**src/rtl/rect_renderer_if.sv**
```systemverilog
// Pixel-request / pixel-stream bundle between a rectangle client and the
// renderer. The client drives the request fields and out_ready; the renderer
// drives the pixel stream and status flags.
interface rect_renderer_if #(
   parameter int X_W    = 8,
   parameter int Y_W    = 7,
   parameter int SIZE_W = 4
);
   logic              start;
   logic [X_W-1:0]    x0;
   logic [Y_W-1:0]    y0;
   logic [SIZE_W-1:0] w;
   logic [SIZE_W-1:0] h;
   logic              mode;
   logic [2:0]        colour_in;
   logic              out_ready;
   logic [X_W-1:0]    r_x;
   logic [Y_W-1:0]    r_y;
   logic [2:0]        r_colour;
   logic              writeEn;
   logic              busy;
   logic              done;

   modport master (
      output start, x0, y0, w, h, mode, colour_in, out_ready,
      input  r_x, r_y, r_colour, writeEn, busy, done
   );

   modport slave (
      input  start, x0, y0, w, h, mode, colour_in, out_ready,
      output r_x, r_y, r_colour, writeEn, busy, done
   );
endinterface

```
**src/rtl/rect_renderer.sv**
```systemverilog
// Rectangle rasteriser: walks a w x h box in raster order, one candidate per
// cycle, and streams visible pixels with a valid/ready style hold.
//
// state  | meaning
// -------+--------------------------------------------------------------
// IDLE   | waiting for start; request fields are captured on start
// DRAW   | scanning candidates (cx, cy); stalls while a pixel is refused
// DONE   | one-cycle completion flag, then back to IDLE
//
// All outputs are registered from the *next* candidate, so the pixel on the
// outputs always corresponds to the current (r_cx, r_cy). A stalled pixel is
// held simply because the counters do not move.
module rect_renderer #(
   parameter int X_W      = 8,
   parameter int Y_W      = 7,
   parameter int SIZE_W   = 4,
   parameter int SCREEN_W = 160,
   parameter int SCREEN_H = 120
) (
   input logic              clk,
   input logic              resetn,
   rect_renderer_if.slave   bus
);

   typedef enum logic [1:0] {S_IDLE, S_DRAW, S_DONE} state_t;

   state_t            r_state, w_nxt_state;
   logic [SIZE_W-1:0] r_cx, r_cy, w_nxt_cx, w_nxt_cy;
   logic [X_W-1:0]    r_x0;
   logic [Y_W-1:0]    r_y0;
   logic [SIZE_W-1:0] r_w, r_h;
   logic              r_mode;
   logic [2:0]        r_col;

   logic [X_W-1:0]    r_out_x;
   logic [Y_W-1:0]    r_out_y;
   logic [2:0]        r_out_col;
   logic              r_we, r_busy, r_done;

   logic              w_in_idle, w_advance, w_last_col, w_last_row;
   logic [X_W-1:0]    w_ox;
   logic [Y_W-1:0]    w_oy;
   logic [SIZE_W-1:0] w_w, w_h;
   logic              w_mode;
   logic [2:0]        w_col;
   logic [X_W:0]      w_sum_x;
   logic [Y_W:0]      w_sum_y;
   logic              w_vis, w_edge, w_nxt_we;

   // State register
   always_ff @(posedge clk or negedge resetn) begin
      if (!resetn) r_state <= S_IDLE;
      else         r_state <= w_nxt_state;
   end

   // Next-state and scan-counter logic
   always_comb begin
      w_nxt_state = r_state;
      w_nxt_cx    = r_cx;
      w_nxt_cy    = r_cy;
      w_advance   = !r_we || bus.out_ready;
      w_last_col  = (r_cx == r_w - 1'b1);
      w_last_row  = (r_cy == r_h - 1'b1);
      case (r_state)
         S_IDLE: begin
            if (bus.start) begin
               w_nxt_cx = '0;
               w_nxt_cy = '0;
               if (bus.w == '0 || bus.h == '0) w_nxt_state = S_DONE;
               else                            w_nxt_state = S_DRAW;
            end
         end
         S_DRAW: begin
            if (w_advance) begin
               if (w_last_col && w_last_row) begin
                  w_nxt_state = S_DONE;
                  w_nxt_cx    = '0;
                  w_nxt_cy    = '0;
               end else if (w_last_col) begin
                  w_nxt_cx = '0;
                  w_nxt_cy = r_cy + 1'b1;
               end else begin
                  w_nxt_cx = r_cx + 1'b1;
               end
            end
         end
         S_DONE:  w_nxt_state = S_IDLE;
         default: w_nxt_state = S_IDLE;
      endcase
   end

   // Candidate pixel for the next cycle; the first candidate uses the live
   // request so it can appear on the outputs right after start is sampled
   always_comb begin
      w_in_idle = (r_state == S_IDLE);
      w_ox      = w_in_idle ? bus.x0        : r_x0;
      w_oy      = w_in_idle ? bus.y0        : r_y0;
      w_w       = w_in_idle ? bus.w         : r_w;
      w_h       = w_in_idle ? bus.h         : r_h;
      w_mode    = w_in_idle ? bus.mode      : r_mode;
      w_col     = w_in_idle ? bus.colour_in : r_col;
      w_sum_x   = (X_W+1)'(w_ox) + (X_W+1)'(w_nxt_cx);
      w_sum_y   = (Y_W+1)'(w_oy) + (Y_W+1)'(w_nxt_cy);
      w_vis     = (w_sum_x < (X_W+1)'(SCREEN_W)) && (w_sum_y < (Y_W+1)'(SCREEN_H));
      w_edge    = !w_mode || (w_nxt_cx == '0) || (w_nxt_cx == w_w - 1'b1)
                  || (w_nxt_cy == '0) || (w_nxt_cy == w_h - 1'b1);
      w_nxt_we  = (w_nxt_state == S_DRAW) && w_vis && w_edge;
   end

   // Request capture, scan counters and registered outputs
   always_ff @(posedge clk or negedge resetn) begin
      if (!resetn) begin
         r_cx      <= '0;
         r_cy      <= '0;
         r_x0      <= '0;
         r_y0      <= '0;
         r_w       <= '0;
         r_h       <= '0;
         r_mode    <= 1'b0;
         r_col     <= '0;
         r_out_x   <= '0;
         r_out_y   <= '0;
         r_out_col <= '0;
         r_we      <= 1'b0;
         r_busy    <= 1'b0;
         r_done    <= 1'b0;
      end else begin
         if (w_in_idle && bus.start) begin
            r_x0   <= bus.x0;
            r_y0   <= bus.y0;
            r_w    <= bus.w;
            r_h    <= bus.h;
            r_mode <= bus.mode;
            r_col  <= bus.colour_in;
         end
         r_cx      <= w_nxt_cx;
         r_cy      <= w_nxt_cy;
         r_out_x   <= w_sum_x[X_W-1:0];
         r_out_y   <= w_sum_y[Y_W-1:0];
         r_out_col <= w_col;
         r_we      <= w_nxt_we;
         r_busy    <= (w_nxt_state != S_IDLE);
         r_done    <= (w_nxt_state == S_DONE);
      end
   end

   assign bus.r_x      = r_out_x;
   assign bus.r_y      = r_out_y;
   assign bus.r_colour = r_out_col;
   assign bus.writeEn  = r_we;
   assign bus.busy     = r_busy;
   assign bus.done     = r_done;

endmodule

```
**src/flat_wrapper.sv**
```systemverilog
// flat-port wrapper written by rule: the top's interface ports become plain ports
module rect_renderer_flat 
#(
   parameter int X_W      = 8,
   parameter int Y_W      = 7,
   parameter int SIZE_W   = 4,
   parameter int SCREEN_W = 160,
   parameter int SCREEN_H = 120
)
  (clk, resetn, bus_start, bus_x0, bus_y0, bus_w, bus_h, bus_mode, bus_colour_in, bus_out_ready, bus_r_x, bus_r_y, bus_r_colour, bus_writeEn, bus_busy, bus_done);
  rect_renderer_if #(.X_W(X_W), .Y_W(Y_W), .SIZE_W(SIZE_W)) bus_i ();
  input logic clk;
  input logic resetn;
  input wire logic [$bits(bus_i.start)-1:0] bus_start;
  input wire logic [$bits(bus_i.x0)-1:0] bus_x0;
  input wire logic [$bits(bus_i.y0)-1:0] bus_y0;
  input wire logic [$bits(bus_i.w)-1:0] bus_w;
  input wire logic [$bits(bus_i.h)-1:0] bus_h;
  input wire logic [$bits(bus_i.mode)-1:0] bus_mode;
  input wire logic [$bits(bus_i.colour_in)-1:0] bus_colour_in;
  input wire logic [$bits(bus_i.out_ready)-1:0] bus_out_ready;
  output wire logic [$bits(bus_i.r_x)-1:0] bus_r_x;
  output wire logic [$bits(bus_i.r_y)-1:0] bus_r_y;
  output wire logic [$bits(bus_i.r_colour)-1:0] bus_r_colour;
  output wire logic [$bits(bus_i.writeEn)-1:0] bus_writeEn;
  output wire logic [$bits(bus_i.busy)-1:0] bus_busy;
  output wire logic [$bits(bus_i.done)-1:0] bus_done;
  assign bus_i.start = bus_start;
  assign bus_i.x0 = bus_x0;
  assign bus_i.y0 = bus_y0;
  assign bus_i.w = bus_w;
  assign bus_i.h = bus_h;
  assign bus_i.mode = bus_mode;
  assign bus_i.colour_in = bus_colour_in;
  assign bus_i.out_ready = bus_out_ready;
  assign bus_r_x = bus_i.r_x;
  assign bus_r_y = bus_i.r_y;
  assign bus_r_colour = bus_i.r_colour;
  assign bus_writeEn = bus_i.writeEn;
  assign bus_busy = bus_i.busy;
  assign bus_done = bus_i.done;
  rect_renderer #(.X_W(X_W), .Y_W(Y_W), .SIZE_W(SIZE_W), .SCREEN_W(SCREEN_W), .SCREEN_H(SCREEN_H)) u_core (.clk(clk), .resetn(resetn), .bus(bus_i));
endmodule
```
**config.mk**
```make
export PLATFORM = ihp-sg13g2
export DESIGN_NAME = rect_renderer_flat
export DESIGN_NICKNAME = d
export VERILOG_FILES = /design/src/rtl/rect_renderer_if.sv /design/src/rtl/rect_renderer.sv /design/src/flat_wrapper.sv
export SDC_FILE = /design/constraint.sdc
export NUM_CORES = 1
export LEC_CHECK = 0
export ABC_AREA = 0
export BUFFER_PORTS_ARGS = -buffer_cell sg13g2_buf_4
export CAP_MARGIN = 10
export CORE_ASPECT_RATIO = 1.5
export CORE_MARGIN = 22
export CORE_UTILIZATION = 58
export CTS_CLUSTER_SIZE = 7
export DETAILED_ROUTE_END_ITERATION = 12
export GPL_TIMING_DRIVEN = 1
export PLACE_DENSITY = 0.79
export SYNTH_ARGS = -nofsm -noshare
export SYNTH_HDL_FRONTEND = slang
export SYNTH_SLANG_ARGS = --single-unit
```
**constraint.sdc**
```tcl
create_clock -name clk -period 2.7 [get_ports clk]
set_input_delay 0.135 -clock clk [delete_from_list [all_inputs] [get_ports clk]]
set_output_delay 0.135 -clock clk [all_outputs]
set_load 0.03 [all_outputs]
```
==> impl_results.md, run 1 <==
* Seq cells post-synth at 57
* Rows at 33
* Final period util at 90.0%
* Status: complete, but fails checks
* Hold/Removal Path Class: register to register
* Core Box Area at roughly 10000 sq um
* Wirelength per Cell at 25.7 microns
* DR vias at 2928
* # setup viols final at 0
* Via/cell ratio at 6.39
* R2R setup slack at 270 ps
* Clock tree buffer depth at 2
* Hold Vio Cnt, Final at 0
* Syn-to-layout area delta at 27.0%
* Setup crit end kind: register
* Distinct cell type count after synthesis at 31
* Max Clock Skew at 6.38 ps
* CP cell instances: buf_1 > nand3b_1 > o21ai_1 > a221oi_1 > nor4_1 > a22oi_1 > o21ai_1 > a21o_1 > a221oi_1 > or4_1 > nand4_1
* Worst path slowest cell: a221oi_1
* TritonCTS buffer count at 17
* CP required at 2900 ps
* Final Max Tran Viols at 0
* Num tapcells at 0
* Syn_nets at 381
* Max-cap violations at 0
* Hold_ws at 319 ps
* Total power at 4550 uW
* CP Launch Type: register
* Failing checks: max-fanout violations
* Port Buffers at 51
* Dominant cell type by area after synthesis: dfrbpq_1
* Sequential share of the synthesized area at 45.6%
* Busiest grt layer: Metal2
* Grt Metal3 use at 9.87%
* Syn Inst Count at 350
* Fillers at ~440
* Die W at 128 microns
* Top cell type's share of synthesized area at 45.6%
* Metal4 usage at less than 1%
* Least-Margin Pin Slew at 469 ps
* Final wirelength at 11.8 mm
* 1st-iter DRT viols at around 140
* Die Y-Extent at roughly 170 microns
* Final Instance Area at between 7000 and 8000 sq um
* GR Layer Usage Metal2 at a little under a quarter
* Pin count of the biggest net entering global routing at 17
* H-tree depth at 4
* Clock transition at the registers of the reported paths at 30 ps
* Initial antenna violation count at 0
* Residual DRC at 0
* WP buf/inv at 1
* GRT Total Usage at 7.83%
* Vias in the first global route at 2795
* Crit path time final at 2430 ps
* Antenna Nets Post-Route at 0
* Max-fanout violation count at 1
* Unrepaired setup endpoints after global routing: false
* Resize count post-CTS at 0
* Number of I/O pins at 52
* TritonCTS clock tree: built
* Worst vdd ir at 0.00673 V
* Starting Density at 58.8%
* Max FO, Critical Path at 8
* Syn avg cell area at 17.5 sq um
* First-pass GRT wire length at roughly 18 mm
* Fmax at 412 MHz
* Synth Flop Type: dfrbpq_1
* Dominant cells by area after synthesis: dfrbpq_1 46%, mux2_1 15%, xnor2_1 6.2%, o21ai_1 4.0%, and2_1 2.4%
* Pwr dens at 585 nW/um^2
* Worst EP arrival at about 2600 ps
* Global route overflow at 0
* Antenna Cells at 0
* Root buffer cell: buf_4
* Synthesis Warnings at 1
* Post-synthesis cell area at 6130 sq um
* Slew headroom at 81.3%
* Clock Latency Late Sink at 330 ps
* Fin util at 74.7%
* Slowest stage delay, CP at 390 ps
* DIE AREA at approximately 22000 sq um
* DP HPWL at 8.84 mm
* Clk sinks at 57
* Crit Path Category: register to register
* Setup TNS at 0 ps
* Post-DP Area at 6880 sq um
* CP top delay family: compound AO/OA/AOI/OAI gates
* Final Net Count at between 400 and 500
* Routability congestion estimate at 0.493
* Share of layout cells above drive strength 1 at between 10% and 20%
* P_leak at 0.232 uW
* Pre-antenna DRT Iters at 5
-- registers in the layout, summed over array words and instances (netlist names), 4 cells and up --
name	cells
u_core.r_cy	4
u_core.r_y0	7
u_core.r_h	4
u_core.r_x0	8
u_core.bus.r_x	8
u_core.bus.r_y	7
u_core.r_cx	4
u_core.r_w	4
-- power by group --
group / internal [uW] / switching [uW]
Combinational: 946 / 1010
Sequential: 1710 / 165
Clock: 453 / 260
Total: 3110 / 1440
-- metrics by stage --
stage	instances	setup slack [ps]
2_1_floorplan	350	809
3_3_place_gp	405	483
3_5_place_dp	405	306
4_1_cts	448	302
5_1_grt	458	138
6_report	458	270
-- synth_stat cells (all sizes together) (2+ instances only) --
master / n
mux2: 49
o21ai: 27
or3: 4
or2: 6
nand3: 11
xor2: 8
nand4: 4
nand2b: 6
a221oi: 9
nor2: 19
nand3b: 5
and2: 16
xnor2: 26
a21oi: 15
a22oi: 2
a21o: 6
nor3: 10
nor4: 9
and3: 2
nand2: 19
buf: 18
inv: 12
nor2b: 7
dfrbpq: 57
or4: 2
-- cell usage in the layout (no fill, tap or decap), types with 4 or more instances in the layout --
master         count
a21o_1             6
nor2b_1            7
mux2_1            49
buf_1             21
nand3b_1           5
buf_8             16
nand2b_1           6
inv_1             19
dfrbpq_1          57
nor3_1             9
xor2_1             8
buf_4             52
dlygate4sd3_1     29
a21oi_1           15
nor4_1             9
or2_1              6
nand4_1            4
or3_1              4
xnor2_1           26
o21ai_1           27
nand2_1           17
and2_1            16
nor2_1            18
a221oi_1           9
nand3_1           11
-- layout make-up --
class | instances | area, sq um | area share (%)
timing repair buffer | 102 | 1380 | 17.7
clock buffer | 17 | 392 | 5.04
multi-input combinational | 263 | 3120 | 40.1
clock inverter | 7 | 38.1 | 0.490
inverter | 12 | 65.3 | 0.839
sequential | 57 | 2790 | 35.9
-- worst paths after layout --
check	depth (start not counted)	to	from
setup / recovery	11	u_core.bus.r_y[6]$_DFF_PN0_	u_core.r_cx[0]$_DFF_PN0_
hold / removal	1	u_core.bus.r_colour[0]$_DFF_PN0_	u_core.r_col[0]$_DFFE_PN0P_
setup reg to reg	11	u_core.bus.r_y[6]$_DFF_PN0_	u_core.r_cx[0]$_DFF_PN0_
max in group asynchronous	5	u_core.bus.r_y[2]$_DFF_PN0_	resetn
min in group asynchronous	2	u_core.bus.r_x[2]$_DFF_PN0_	resetn
hold reg to reg	1	u_core.bus.r_colour[0]$_DFF_PN0_	u_core.r_col[0]$_DFFE_PN0P_
-- worst register-to-register path: stages, from the launching register on --
cell	delay (ps)
dfrbpq_1	190
buf_1	150
nand3b_1	110
o21ai_1	60
a221oi_1	390
nor4_1	140
a22oi_1	300
o21ai_1	170
a21o_1	170
a221oi_1	330
or4_1	180
nand4_1	110
-- timing repair --
item / CTS / global route
setup buffers: 0 / 0
endpoints found under the hold margin: 25 / 10
hold buffers: 19 / 10
-- logic make-up after synthesis --
family / after synthesis / synth area share (%)
AO/OA/AOI/OAI: 59 / 9.95
XOR/XNOR: 34 / 8.06
buffers and inverters: 30 / 3.50
flip-flops: 57 / 45.6
multiplexers: 49 / 14.5
AND/OR/NAND/NOR: 121 / 18.4
-- metal layers --
| metal | vias up | wire, microns |
|---|---|---|
| Metal2 | 1327 | 6810 |
| Metal3 | 106 | 4270 |
| Metal5 | - | 20 |
| Metal4 | 2 | 649 |
| Metal1 | 1493 | - |
No activity file was read; power rests on OpenSTA's default activity.
==> run 2: changes to the inputs <==
--- a/config.mk
+++ b/config.mk
@@ -11,6 +11,7 @@
 export CORE_ASPECT_RATIO = 1.5
 export CORE_MARGIN = 22
 export CORE_UTILIZATION = 58
+export CTS_BUF_LIST = sg13g2_buf_16
 export CTS_CLUSTER_SIZE = 7
 export DETAILED_ROUTE_END_ITERATION = 12
 export GPL_TIMING_DRIVEN = 1
==> constraint.sdc (replaced) <==
create_clock -name clk -period 2.7 [get_ports clk]
set_input_delay 0.27 -clock clk [delete_from_list [all_inputs] [get_ports clk]]
set_output_delay 0.27 -clock clk [all_outputs]
set_load 0.03 [all_outputs]
==> run 2 against run 1 <==
Critical path depth did not move. Largest power group unchanged. Sequential share of layout area increased by 0.43 points. Setup slack worse by 24 ps. Critical endpoint unchanged. Total power up 12%. Clock power rose by 74%. Final cell count is 6.3% lower. Wire length decreased by 0.48%. The flow still finishes with violations (max-fanout violations). Largest cell class unchanged. Combinational power is essentially flat. Final area shrank 1.2%. Sequential power hardly changed.
==> impl_results.md, run 2 (same netlist as run 1, synthesis figures left out) <==
* Status: complete, but fails checks
* Failing checks: max-fanout violations
* 1st-iter DRT viols at between 150 and 200
* Starting Density at roughly 59%
* Pwr dens at between 600 and 700 nW/um^2
* Pre-antenna DRT Iters at 4
* Core Box Area at 10400 sq um
* Commonest non-fill, non-tap cell in the layout: dfrbpq_1
* Global route overflow at 0
* Number of I/O pins at 52
* Clock transition at the registers of the reported paths at 20 ps
* Resize count post-CTS at 0
* CP required at 2770 ps
* Clock Latency Late Sink at approximately 210 ps
* Worst hold start: bus_x0[1]
* WL Metal4 at approximately 630 microns
* Max FO, Critical Path at 8
* DIE AREA at between 20000 and 25000 sq um
* Slew headroom at 80.8%
* GRT Total Usage at 7.85%
* Worst hold stages at 2
* Die Y-Extent at 170 microns
* Max-cap violations at 0
* Wl on Metal2 at 6.77 mm
* Port Buffers at 51
* Crit Path Category: register to register
* DR vias at 2819
* Worst EP arrival at 2530 ps
* Worst R2R Start: u_core.r_cx[0]$_DFF_PN0_
* Clk sinks at 57
* Setup WS pre-CTS at approximately 360 ps
* Max-fanout violation count at 1
* Hold_ws at 252 ps
* Worst vdd ir at 0.0154 V
* Clock tree buffer depth at 2
* Rows at 33
* Num tapcells at 0
* Routed Metal3 length at 4.30 mm
* Least-Margin Pin Slew at 483 ps
* Wirelength per Cell at 27.3 microns
* R2R setup slack at 250 ps
* Setup TNS at 0 ps
* Hold buffer count at CTS at 0
* Setup crit end kind: register
* Unrepaired setup endpoints after global routing: false
* H-tree depth at 4
* Final Net Count at 455
* Share of layout cells above drive strength 1 at 17.2%
* Via/cell ratio at 6.57
* Setup Buffers After CTS at 0
* Residual DRC at 0
* Die W at 128 microns
* Fmax at 407 MHz
* Antenna Cells at 0
* # setup viols final at 0
* Vias in the first global route at 2792
* CP startpoint: u_core.r_cx[0]$_DFF_PN0_
* Antenna Nets Post-Route at 0
* R2r endpoint: u_core.bus.r_y[6]$_DFF_PN0_
* First-pass GRT wire length at 18.6 mm
* TritonCTS buffer count at 17
* Hold EP: u_core.r_x0[1]$_DFFE_PN0P_
* DP HPWL at 9.03 mm
* Root buffer cell: buf_16
* Max Clock Skew at 8.70 ps
* Routability congestion estimate at 0.491
* Pin count of the biggest net entering global routing at 17
* Final Max Tran Viols at 0
* Final wirelength at 11.7 mm
* R2R depth at 11
* CP Launch Type: register
* Initial antenna violation count at 0
* P_leak at around 0.24 uW
* Most frequent cells in the layout: 57 x dfrbpq_1, 51 x buf_4, 49 x mux2_1, 27 x o21ai_1, 26 x xnor2_1
* Final period util at 90.9%
* TritonCTS clock tree: built
* Hold Vio Cnt, Final at 0
* Syn-to-layout area delta at 25.5%
* Crit path time final at 2450 ps
* Hold/Removal Path Class: input pin to register
* Final Worst Setup Slack at 246 ps
## run 2: metal layers
| metal | up-vias | GRT usage [%] | share of wire (%) |
|---|---|---|---|
| Metal4 | 0 | 0 | 5.4 |
| Metal2 | 1262 | 23.1 | 58 |
| Metal3 | 121 | 9.89 | 37 |
| Metal1 | 1436 | - | - |
| Metal5 | - | 0 | 0 |
## run 2: per-stage QoR
| step | utilization (%) | area (sq um) | std cells | total power [uW] |
|---|---|---|---|---|
| global route | 73.8 | 7690 | 429 | 5310 |
| detailed placement | 66.0 | 6880 | 405 | 3820 |
| finish | 73.8 | 7690 | 429 | 5080 |
| global placement | 66.0 | 6880 | 405 | 3760 |
| CTS | 73.8 | 7690 | 429 | 5090 |
| floorplan | - | 6130 | 350 | 3290 |
## run 2: critical path: stages (launching register included)
cell	delay [ps]
dfrbpq_1	180
buf_1	150
nand3b_1	110
o21ai_1	60
a221oi_1	390
nor4_1	140
a22oi_1	290
o21ai_1	180
a21o_1	180
a221oi_1	360
or4_1	190
nand4_1	100
## run 2: final cells by class
| cell class | count | area [sq um] |
|---|---|---|
| Inverter | 12 | 65.3 |
| Fill cell | 447 | 2730 |
| Clock buffer | 17 | 771 |
| Sequential cell | 57 | 2790 |
| Clock inverter | 7 | 38.1 |
| Timing Repair Buffer | 73 | 904 |
| Multi-Input combinational cell | 263 | 3120 |
## run 2: how the worst max path moves through the flow
stage / endpoint / cells after the start
finish: u_core.bus.r_y[6]$_DFF_PN0_ / 11
global route: u_core.bus.r_y[6]$_DFF_PN0_ / 10
CTS: u_core.bus.r_y[6]$_DFF_PN0_ / 11
detailed placement: u_core.bus.r_y[6]$_DFF_PN0_ / 11
global placement: u_core.bus.r_y[5]$_DFF_PN0_ / 11
floorplan: u_core.bus.writeEn$_DFF_PN0_ / 12
## run 2: power breakdown
| part | internal [uW] | switching, uW |
|---|---|---|
| registers | 1710 | 166 |
| clock network | 913 | 327 |
| logic | 924 | 1030 |
==> run 3: changes to the inputs <==
--- a/config.mk
+++ b/config.mk
@@ -5,17 +5,18 @@
 export SDC_FILE = /design/constraint.sdc
 export NUM_CORES = 1
 export LEC_CHECK = 0
-export ABC_AREA = 0
+export ABC_AREA = 1
 export BUFFER_PORTS_ARGS = -buffer_cell sg13g2_buf_4
 export CAP_MARGIN = 10
 export CORE_ASPECT_RATIO = 1.5
 export CORE_MARGIN = 22
-export CORE_UTILIZATION = 58
+export CORE_UTILIZATION = 57
 export CTS_BUF_LIST = sg13g2_buf_16
 export CTS_CLUSTER_SIZE = 7
 export DETAILED_ROUTE_END_ITERATION = 12
 export GPL_TIMING_DRIVEN = 1
-export PLACE_DENSITY = 0.79
+export PLACE_DENSITY = 0.78
+export REMOVE_ABC_BUFFERS = 1
 export SYNTH_ARGS = -nofsm -noshare
 export SYNTH_HDL_FRONTEND = slang
 export SYNTH_SLANG_ARGS = --single-unit
==> run 3 against run 2 <==
The flow still finishes with violations (max-fanout violations). Final cell count grew 12%. Fmax grew 32%. Critical path depth grew 1. Largest cell class is now flip-flops and latches. Non-clock buffer count is the same. Sequential cell count is the same.
==> impl_results.md, run 3 <==
* Die Y-Extent at about 170 microns
* Antenna Nets Post-Route at 0
* Crit Path Category: register to register
* Worst EP arrival at between 1500 and 2000 ps
* Final period util at 69.1%
* Multi-input logic area at 2680 sq um
* Syn avg cell area at 14.9 sq um
* DIE AREA at ~21000 sq um
* Hold/Removal Path Class: input pin to register
* Max FO, Critical Path at 8
* Port Buffers at just over 50
* Setup Buffers After CTS at 0
* Least-Margin Pin Slew at 261 ps
* Worst path slowest cell: buf_1
* Slew headroom at 89.6%
* Hold_ws at 239 ps
* Synth Flop Type: dfrbpq_1
* Residual DRC at 0
* Final Net Count at 506
* First-pass GRT wire length at 17.2 mm
* Antenna Cells at 0
* Pin count of the biggest net entering global routing at 17
* 1st-iter DRT viols at around 120
* Num tapcells at 0
* Inst Count DP at 456
* CP cell instances: nor2_2 > buf_1 > buf_1 > buf_1 > buf_1 > o21ai_1 > nand2b_1 > nand2_2 > nand3_1 > nand2_2 > nand3_1 > xor2_1
* Worst hold stages at 3
* Synthesis Warnings at 1
* Max-fanout violation count at 1
* Rows at 32
* DP HPWL at 8.38 mm
* TritonCTS buffer count at 17
* Pre-antenna DRT Iters at 4
* Final wirelength at between 10 and 15 mm
* Wirelength per Cell at 21.9 microns
* Non-filler cells, final at 480
* Clock transition at the registers of the reported paths at 20 ps
* H-tree depth at 4
* Slowest stage delay, CP at approximately 200 ps
* CP Launch Type: register
* Share of layout cells above drive strength 1 at roughly 20%
* Routability congestion estimate at 0.486
* Count leader, synth: nand2_1
* Starting Density at 58.6%
* R2R depth at 12
* Hold Vio Cnt, Final at 0
* Commonest non-fill, non-tap cell in the layout: nand2_1
* GRT Total Usage at 7.40%
* Setup WS pre-CTS at 833 ps
* Top cells by count, synth: 71 x nand2_1, 57 x dfrbpq_1, 43 x inv_1
* Core Box Area at 9990 sq um
* TritonCTS clock tree: built
* Reg area at 2790 sq um
* Status: complete, but fails checks
* Fillers at 443
* Post-synthesis cell area at 5860 sq um
* Root buffer cell: buf_16
* Sequential share of the synthesized area at 47.7%
* Initial antenna violation count at 0
* Via/cell ratio at roughly 5.6
* DR vias at 2675
* Number of I/O pins at 52
* Top cell type's share of synthesized area at 47.7%
* Clock Latency Late Sink at 210 ps
* Clock tree buffer depth at 2
* Dominant cells by area after synthesis: dfrbpq_1 48%, nand2_1 8.8%, o21ai_1 5.9%, xnor2_1 5.0%, a21oi_1 4.2%
* Vias in the first global route at 2735
* Setup TNS at 0 ps
* Distinct cell type count after synthesis at 26
* Max Clock Skew at 8.73 ps
* Resize count post-CTS at 0
* Die W at between 100 and 150 microns
* Dominant cell type by area after synthesis: dfrbpq_1
* Unrepaired setup endpoints after global routing: false
* CP required at 2780 ps
* Final Max Tran Viols at 0
* Max-cap violations at 0
* Seq cells post-synth at 57
* Syn Inst Count at around 400
* Most frequent cells in the layout: 71 x nand2_1, 57 x dfrbpq_1, 51 x buf_4, 50 x inv_1, 38 x o21ai_1
* Final Worst Setup Slack at 835 ps
* Clk sinks at 57
* Syn-to-layout area delta at 27.3%
* # setup viols final at 0
* Hold buffer count at CTS at 0
* Global route overflow at 0
* Fmax at 536 MHz
* Most frequent CP cell: buf_1
* Setup crit end kind: register
* Failing checks: max-fanout violations
* Crit path time final at roughly 1900 ps
==> run 3: area by class of cell <==
cell class	instances	share of cell area [%]
inverter	47	3.58
sequential	57	37.5
clock inverter	7	0.511
multi-input combinational	279	36.0
clock buffer	17	10.3
timing repair buffer	73	12.1
==> run 3: path summary, 6_finish.rpt <==
check                                           start                                to  slack, ps
max                         u_core.bus.done$_DFF_PN0_       u_core.bus.r_y[6]$_DFF_PN0_        840
min                                  bus_colour_in[2]  u_core.bus.r_colour[2]$_DFF_PN0_        240
max reg2reg                 u_core.bus.done$_DFF_PN0_       u_core.bus.r_y[6]$_DFF_PN0_        840
min reg2reg                u_core.r_y0[6]$_DFFE_PN0P_        u_core.r_y0[6]$_DFFE_PN0P_        290
max in group asynchronous                      resetn         u_core.r_h[1]$_DFFE_PN0P_       1780
min in group asynchronous                      resetn        u_core.r_y0[5]$_DFFE_PN0P_        270
==> run 3: cells by family after synthesis <==
group | synth area share (%)
AOI/OAI and AO/OA | 10.3
DFF | 47.7
muxes | 3.10
and+or+nand+nor | 23.7
buffers and inverters | 6.48
xor gates and xnor gates | 8.68
==> run 3: metrics by stage <==
step,area (sq um),utilization (%)
after floorplan,5740,-
after global routing,7450,74.6
after CTS,7450,74.6
after detailed placement,6640,66.5
final,7450,74.6
after global placement,6640,66.5
==> run 3: worst max-delay path, delay by kind of cell, from the launching register on <==
kind | cells | cell delay, ps
AO/OA/AOI/OAI | 1 | 100
AND/OR/NAND/NOR | 6 | 590
flip-flops | 1 | 190
buffers and inverters | 4 | 770
XOR/XNOR | 1 | 110
==> run 3: per-layer routing <==
layer | track usage [%] | vias up | routed length, microns | share of wire, %
Metal1 | - | 1468 | - | -
Metal2 | 21.7 | 1167 | 6640 | 63
Metal3 | 9.15 | 40 | 3600 | 34
Metal4 | 0.285 | 0 | 288 | 2.7
Metal5 | 0 | - | 0 | 0
Power of run 3 is left out: the tool's default activity adds up to more than one toggle a clock period on the data nets, which glitch-free logic cannot reach.
